$ cat config.mk
export PLATFORM = asap7
export DESIGN_NAME = win_scan_sched
export DESIGN_NICKNAME = d
export VERILOG_FILES = /design/src/rtl/win_scan_sched.sv
export SDC_FILE = /design/constraint.sdc
export NUM_CORES = 1
export LEC_CHECK = 0
export ABC_AREA = 1
export BUFFER_PORTS_ARGS = -buffer_cell BUFx2_ASAP7_75t_R
export CORE_ASPECT_RATIO = 1.75
export CORE_MARGIN = 0.75
export CORE_UTILIZATION = 29
export CORNER = BC
export DETAILED_ROUTE_END_ITERATION = 6
export GPL_TIMING_DRIVEN = 0
export SLEW_MARGIN = 10
export SYNTH_ARGS = -nofsm -noshare
export SYNTH_HDL_FRONTEND = slang
export SYNTH_SLANG_ARGS = --single-unit
$ cat constraint.sdc
# times in ps, capacitances in fF
create_clock -name clk -period 490 [get_ports clk]
set_input_delay 98 -clock clk [delete_from_list [all_inputs] [get_ports clk]]
set_output_delay 98 -clock clk [all_outputs]
set_load 10 [all_outputs]
$ cat src/rtl/win_scan_sched.sv
// Win-check scan scheduler: walks every five-cell-capable board line once per move
// and latches the first colour reported back. Optional early exit: WIN_SCAN_EARLY_EXIT_EN.
module win_scan_sched #(
  parameter int unsigned N     = 16,
  parameter int unsigned LAT   = 2,
  parameter int unsigned IDX_W = 5
) (
  input  logic             clk,
  input  logic             reset,
  input  logic             start,
  output logic             busy,
  output logic             line_valid,
  output logic [1:0]       line_type,
  output logic [IDX_W-1:0] line_idx,
  input  logic [1:0]       line_result,
  output logic             done,
  output logic [1:0]       winner,
  output logic [6:0]       lines_issued
);

`ifdef WIN_SCAN_EARLY_EXIT_EN
  localparam bit EARLY_EXIT = 1'b1;
`else
  localparam bit EARLY_EXIT = 1'b0;
`endif

  localparam logic [1:0] S_IDLE  = 2'd0;
  localparam logic [1:0] S_ISSUE = 2'd1;
  localparam logic [1:0] S_DRAIN = 2'd2;
  localparam logic [1:0] S_DONE  = 2'd3;

  localparam logic [1:0] T_ROW  = 2'b00;
  localparam logic [1:0] T_ANTI = 2'b11;

  localparam logic [IDX_W-1:0] ROW_LAST  = IDX_W'(N - 1);
  localparam logic [IDX_W-1:0] DIAG_LAST = IDX_W'(2 * N - 10);

  logic [1:0]       state_q, state_d;
  logic [LAT-1:0]   trk_q, trk_d, trk_shift;
  logic             busy_d, valid_d, done_d;
  logic [1:0]       type_d, winner_d;
  logic [IDX_W-1:0] idx_d;
  logic [6:0]       lines_d;
  logic             result_mark, hit, type_last, last_line;

  // Tracker bit LAT-1 is set in exactly the cycle the issued line's result arrives.
  assign trk_shift   = (trk_q << 1) | LAT'(line_valid);
  assign result_mark = trk_q[LAT-1];
  assign hit         = result_mark && (line_result != 2'b00) && (winner == 2'b00);
  assign type_last   = line_type[1] ? (line_idx == DIAG_LAST) : (line_idx == ROW_LAST);
  assign last_line   = (line_type == T_ANTI) && (line_idx == DIAG_LAST);

  // Next-state and next-output logic
  always_comb begin
    state_d  = state_q;
    valid_d  = 1'b0;
    done_d   = 1'b0;
    type_d   = line_type;
    idx_d    = line_idx;
    winner_d = hit ? line_result : winner;
    lines_d  = lines_issued + 7'(line_valid);
    trk_d    = trk_shift;

    case (state_q)
      S_IDLE: begin
        if (start) begin
          state_d  = S_ISSUE;
          valid_d  = 1'b1;
          type_d   = T_ROW;
          idx_d    = '0;
          winner_d = 2'b00;
          lines_d  = 7'd0;
        end
      end
      S_ISSUE: begin
        if (last_line || (EARLY_EXIT && hit)) begin
          state_d = S_DRAIN;
        end else begin
          valid_d = 1'b1;
          if (type_last) begin
            type_d = 2'(line_type + 2'd1);
            idx_d  = '0;
          end else begin
            idx_d  = line_idx + IDX_W'(1);
          end
        end
      end
      S_DRAIN: begin
        if (trk_shift == '0) begin
          state_d = S_DONE;
          done_d  = 1'b1;
        end
      end
      default: begin
        state_d = S_IDLE;
      end
    endcase

    busy_d = (state_d == S_ISSUE) || (state_d == S_DRAIN);
  end

  always_ff @(posedge clk) begin
    if (reset) begin
      state_q      <= S_IDLE;
      trk_q        <= '0;
      busy         <= 1'b0;
      line_valid   <= 1'b0;
      line_type    <= 2'b00;
      line_idx     <= '0;
      done         <= 1'b0;
      winner       <= 2'b00;
      lines_issued <= 7'd0;
    end else begin
      state_q      <= state_d;
      trk_q        <= trk_d;
      busy         <= busy_d;
      line_valid   <= valid_d;
      line_type    <= type_d;
      line_idx     <= idx_d;
      done         <= done_d;
      winner       <= winner_d;
      lines_issued <= lines_d;
    end
  end

endmodule

## After elaboration in Yosys (flattened, before gate mapping)

Cells that the tools add are included.

- Bits in registers: 23
- Input bits: 5
- Output and inout bits: 19
- Logic and storage cells: 58

- Add/subtract/negate cells: 3
- Eq/ne operators: 10
- Mux-type cells: 22
- Bitwise operators: 2
- Reductions and logical operators: 12

Operator list:

| kind | count |
|---|---|
| $mux W2 | 9 |
| $mux W5 | 3 |
| $mux W7 | 2 |
| $pmux W5 S2 | 1 |
| $add A7 B1 Y7 | 1 |
| $eq A2 B2 Y1 const B | 3 |
| $logic_not A2 Y1 | 3 |
| $ne A2 B2 Y1 const B | 3 |
| $pmux W2 S3 | 1 |
| $add A5 B1 Y5 const B | 1 |
| $eq A5 B4 Y1 const B | 1 |
| $eq A5 B5 Y1 const B | 1 |
| $eq A2 B1 Y1 const B | 2 |
| $mux W1 | 4 |
| $pmux W2 S2 | 1 |
| $reduce_and A4 Y1 | 1 |
| $reduce_bool A2 Y1 | 2 |
| $logic_and A1 B1 Y1 | 3 |
| $reduce_and A3 Y1 | 1 |
| $add A2 B1 Y2 const B | 1 |
| $or A2 B1 Y2 | 1 |
| $pmux W1 S2 | 1 |
| $reduce_or A2 Y1 | 1 |
| $logic_or A1 B1 Y1 | 1 |
| $not A1 Y1 | 1 |

## Logic depth before layout (Yosys ltp)

- Depth after elaboration: 6
- Depth in mapped cells: 8
- Depth with buffers taken out: 8

## Worst setup path after synthesis

OpenSTA, ideal clock, no wires.

- Path type: input port to flip-flop
- From: input start
- To: register line_idx[0]
- Setup time: 15.2 ps
- Arrival: 182.5 ps
- Data required time: 474.8 ps
- Path slack: 292.3 ps
- Stages on the path: 6
- Buffers on the path: 0
- Path through: NAND3x1 -> INVx1 -> NOR2x1 -> NAND2x2 -> NAND2x1 -> AND3x2

- Cells in the longest elaborated chain, start to end: 2

Ends and longest elaborated chain:

| element | RTL line | text |
|---|---|---|
| from (decl) | 10 | `input logic start,` |
| $ne A2 B2 Y1 (no source line) | - |  |
| $reduce_and A3 Y1 (no source line) | - |  |
| to (signal assigned) | 119 | `line_idx <= idx_d;` |
| to (decl) | 14 | `output logic [IDX_W-1:0] line_idx,` |

No other way between the ends.
A chain may end at the register's enable or synchronous reset.

## Worst setup path in the final report

- From: register line_type[1]
- To: output line_type[1]

RTL lines:

| element | RTL line | text |
|---|---|---|
| from (decl) | 13 | `output logic [1:0] line_type,` |
| from (signal assigned) | 118 | `line_type <= type_d;` |

No word-level cell between the ends.

==> impl_metrics.py <==
metrics = {
    "worst_setup_path": {
        "required_ps": 392,
        "path_max_fanout": 5,
        "critical_path_buf_inv_count": 2,
        "crit_chain": "INVx1 -> BUFx2",
        "critical_path_class": "flip-flop to output pin",
        "cp_top_family": "buffers and inverters",
        "end_kind": "output pin",
        "r2r_slack_ps": 307,
        "max_stage_delay_ps": 55,
        "start_kind": "flip-flop",
        "crit_slowest_cell": "DFFHQNx1",
        "critPathArrivalTime_ps": 149,
    },
    "clocking": {
        "cts_tree": "built",
        "clk_latency_ps": 38,
        "post_cts_resized": 0,
        "cts_hold_buffers": 0,
        "clock-root-buffer": "BUFx2",
        "cts.sink_count": 23,
        "path_clk_slew_ps": 32,
        "cts_buffers": 3,
        "htreeDepth": 1,
        "cts_setup_buffers": 0,
        "clockBufferDepth": 2,
    },
    "final_layout": {
        "ff_latch_area_sq_um": 6.71,
        "fillers": 333,
        "diodes": 0,
        "multi_input_area_sq_um": 9.67,
        "final_nets": 176,
        "areaGrowthSynthToFinish_pct": 25.0,
        "drive_gt1_frac": 0.318,
        "finish.instance_area_sq_um": 22.7,
    },
    "power": {
        "ir_worst_vdd_mv": 2.57,
        "power_density_mw_per_mm2": 7910,
        "p_leak_nw": 13.4,
    },
    "timing": {
        "period_minus_slack_ps": 247,
        "min_period_over_period": 0.504,
        "slew_headroom": 0.802,
        "rsz0062_at_grt": "no",
        "fmax_mhz": 4050,
        "setup_viol": 0,
        "hold_viol": 0,
        "report.final.slew_viol_count": 0,
        "fin_ws_ps": 243,
        "fin_skew_ps": 3.28,
        "worst_slew_pin_slew_ps": 63.5,
        "fin_setup_tns_ps": 0,
    },
    "global_route": {
        "grt_pass1_vias": 1205,
        "grt_max_degree": 15,
        "grt.overflow.total": 0,
        "grt_usage": 0.0447,
        "grt_pass1_wl_um": 520,
    },
    "detailed_routing": {
        "vias": 1135,
        "drt_first_iter_violations": 7,
        "avgRoutedWirePerCell_um": 1.18,
        "antenna_left": 0,
        "wl_um": 290,
        "dr.pass1.iters": 2,
        "vias_per_cell": 4.61,
        "drt_drc_violations_left": 0,
    },
    "floorplan": {
        "die_width_um": 7.48,
        "core_area_sq_um": 60.9,
        "start_util": 0.298,
        "io_pins": 24,
        "die_area_sq_um": 89.6,
        "num_rows": 38,
        "fp.dieH_um": 12.0,
    },
    "logic_synthesis": {
        "ys_seq_area_frac": 0.369,
        "ys_ff_latch": 23,
        "syn_area_per_cell_sq_um": 0.127,
        "synth_top_area_share": 0.369,
        "synth_nets": 148,
        "yosys_warnings": 1,
        "synth.largest_area_cell": "DFFHQNx1",
        "ys_top_cells_by_area": "DFFHQNx1 (37%), NAND2x1 (9.6%), NOR2x1 (7.2%), AOI21x1 (6.4%), NAND3x1 (5.3%)",
        "synth.distinct_cells": 23,
        "synth_cells": 143,
        "netlist_area_sq_um": 18.2,
    },
    "place": {
        "post-dp-hpwl_um": 240,
        "io_buffers": 23,
        "post-place-ws_ps": 272,
        "gp_congestion": 0.526,
        "placed_cell_area_sq_um": 22.1,
    },
    "hold_path": {
        "min_path_type": "flip-flop to flip-flop",
    },
    "job": {
        "drv_cap": 0,
    },
    "status": {
        "status": "completed",
    },
}
[synth_stat cells]
cell / instances
AND2x2: 3
AND3x1: 8
AND3x2: 1
AND4x1: 2
AO21x1: 6
AOI21x1: 10
BUFx12f: 1
BUFx2: 1
DFFHQNx1: 23
INVx1: 21
INVx2: 6
INVx3: 1
INVx6: 1
NAND2x1: 20
NAND2x2: 4
NAND3x1: 6
NOR2x1: 15
NOR2x2: 2
NOR3x1: 2
NOR3x2: 1
OA21x2: 2
OAI21x1: 3
XOR2x2: 4
[final timing paths]
check | start | endpoint | cells after the start
setup / recovery | line_type[1]$_SDFFE_PP0P_ | line_type[1] | 2
hold / removal | trk_q[0]$_SDFF_PP0_ | trk_q[1]$_SDFF_PP0_ | 1
setup reg to reg | line_idx[1]$_SDFFE_PP0P_ | line_type[0]$_SDFFE_PP0P_ | 6
hold reg to reg | trk_q[0]$_SDFF_PP0_ | trk_q[1]$_SDFF_PP0_ | 1
[cell usage in the layout, fill, tap and decap left out]
master	Yosys	layout
BUFx2	1	27
DFFHQNx1	23	23
INVx1	21	21
NAND2x1	20	20
NOR2x1	15	15
AOI21x1	10	10
AND3x1	8	8
INVx2	6	6
NAND3x1	6	6
AO21x1	6	6
XOR2x2	4	4
NAND2x2	4	4
AND2x2	3	3
OAI21x1	3	3
AND4x1	2	2
NOR3x1	2	2
NOR2x2	2	2
OA21x2	2	2
BUFx12f	1	1
INVx6	1	1
INVx3	1	1
NOR3x2	1	1
AND3x2	1	1
BUFx24	0	1
[per-layer routing]
metal,share of wire,routed length [um],global-route usage
M7,0,0,0
M6,0,0,0
M5,0.017,5,0.0141
M4,0.062,18,0.0152
M3,0.56,163,0.103
M2,0.35,102,0.0832
[cell type report]
| type | count | area share |
|---|---|---|
| Timing Repair Buffer | 23 | 0.0738 |
| Buffer | 2 | 0.0148 |
| Tap cell | 76 | 0.0976 |
| Inverter | 29 | 0.0642 |
| Sequential cell | 23 | 0.295 |
| Multi-Input combinational cell | 89 | 0.426 |
| Clock buffer | 4 | 0.0289 |
[worst reg2reg max path: stages, from the launching register on]
cell and delay, ps:
DFFHQNx1 67, NOR3x2 26, NAND2x1 21, NOR2x1 12, NOR2x1 24, OAI21x1 13
AOI21x1 9
[metrics by stage]
stage,utilization,std cells,hold slack (ps),power [W]
3_3_place_gp,0.362,242,36.4,0.000122
2_1_floorplan,-,143,35.8,0.000116
6_report,0.373,246,38.2,0.000180
3_5_place_dp,0.362,242,37.0,0.000122
4_1_cts,0.373,246,38.8,0.000181
5_1_grt,0.373,246,40.0,0.000184
[kinds of logic after synthesis]
family | count (synthesis) | synth area share
compound gates | 21 | 0.124
flops | 23 | 0.369
xor+xnor | 4 | 0.0353
buf+inv | 31 | 0.0987
simple gates | 64 | 0.373
[where the power goes]
| part | switching [W] | leakage (nW) | internal [W] | total [W] |
|---|---|---|---|---|
| Clock | 0.0000248 | 0.587 | 0.0000356 | 0.0000604 |
| Combinational | 0.0000270 | 9.03 | 0.0000135 | 0.0000406 |
| Sequential | 0.00000378 | 3.76 | 0.0000748 | 0.0000786 |
[flip-flops by register name, summed over array words and instances, names as in the netlist]
name	count
line_valid	1
line_idx	5
busy	1
winner	2
line_type	2
trk_q	2
lines_issued	7
done	1
state_q	2
(Power assumes the default switching activity.)
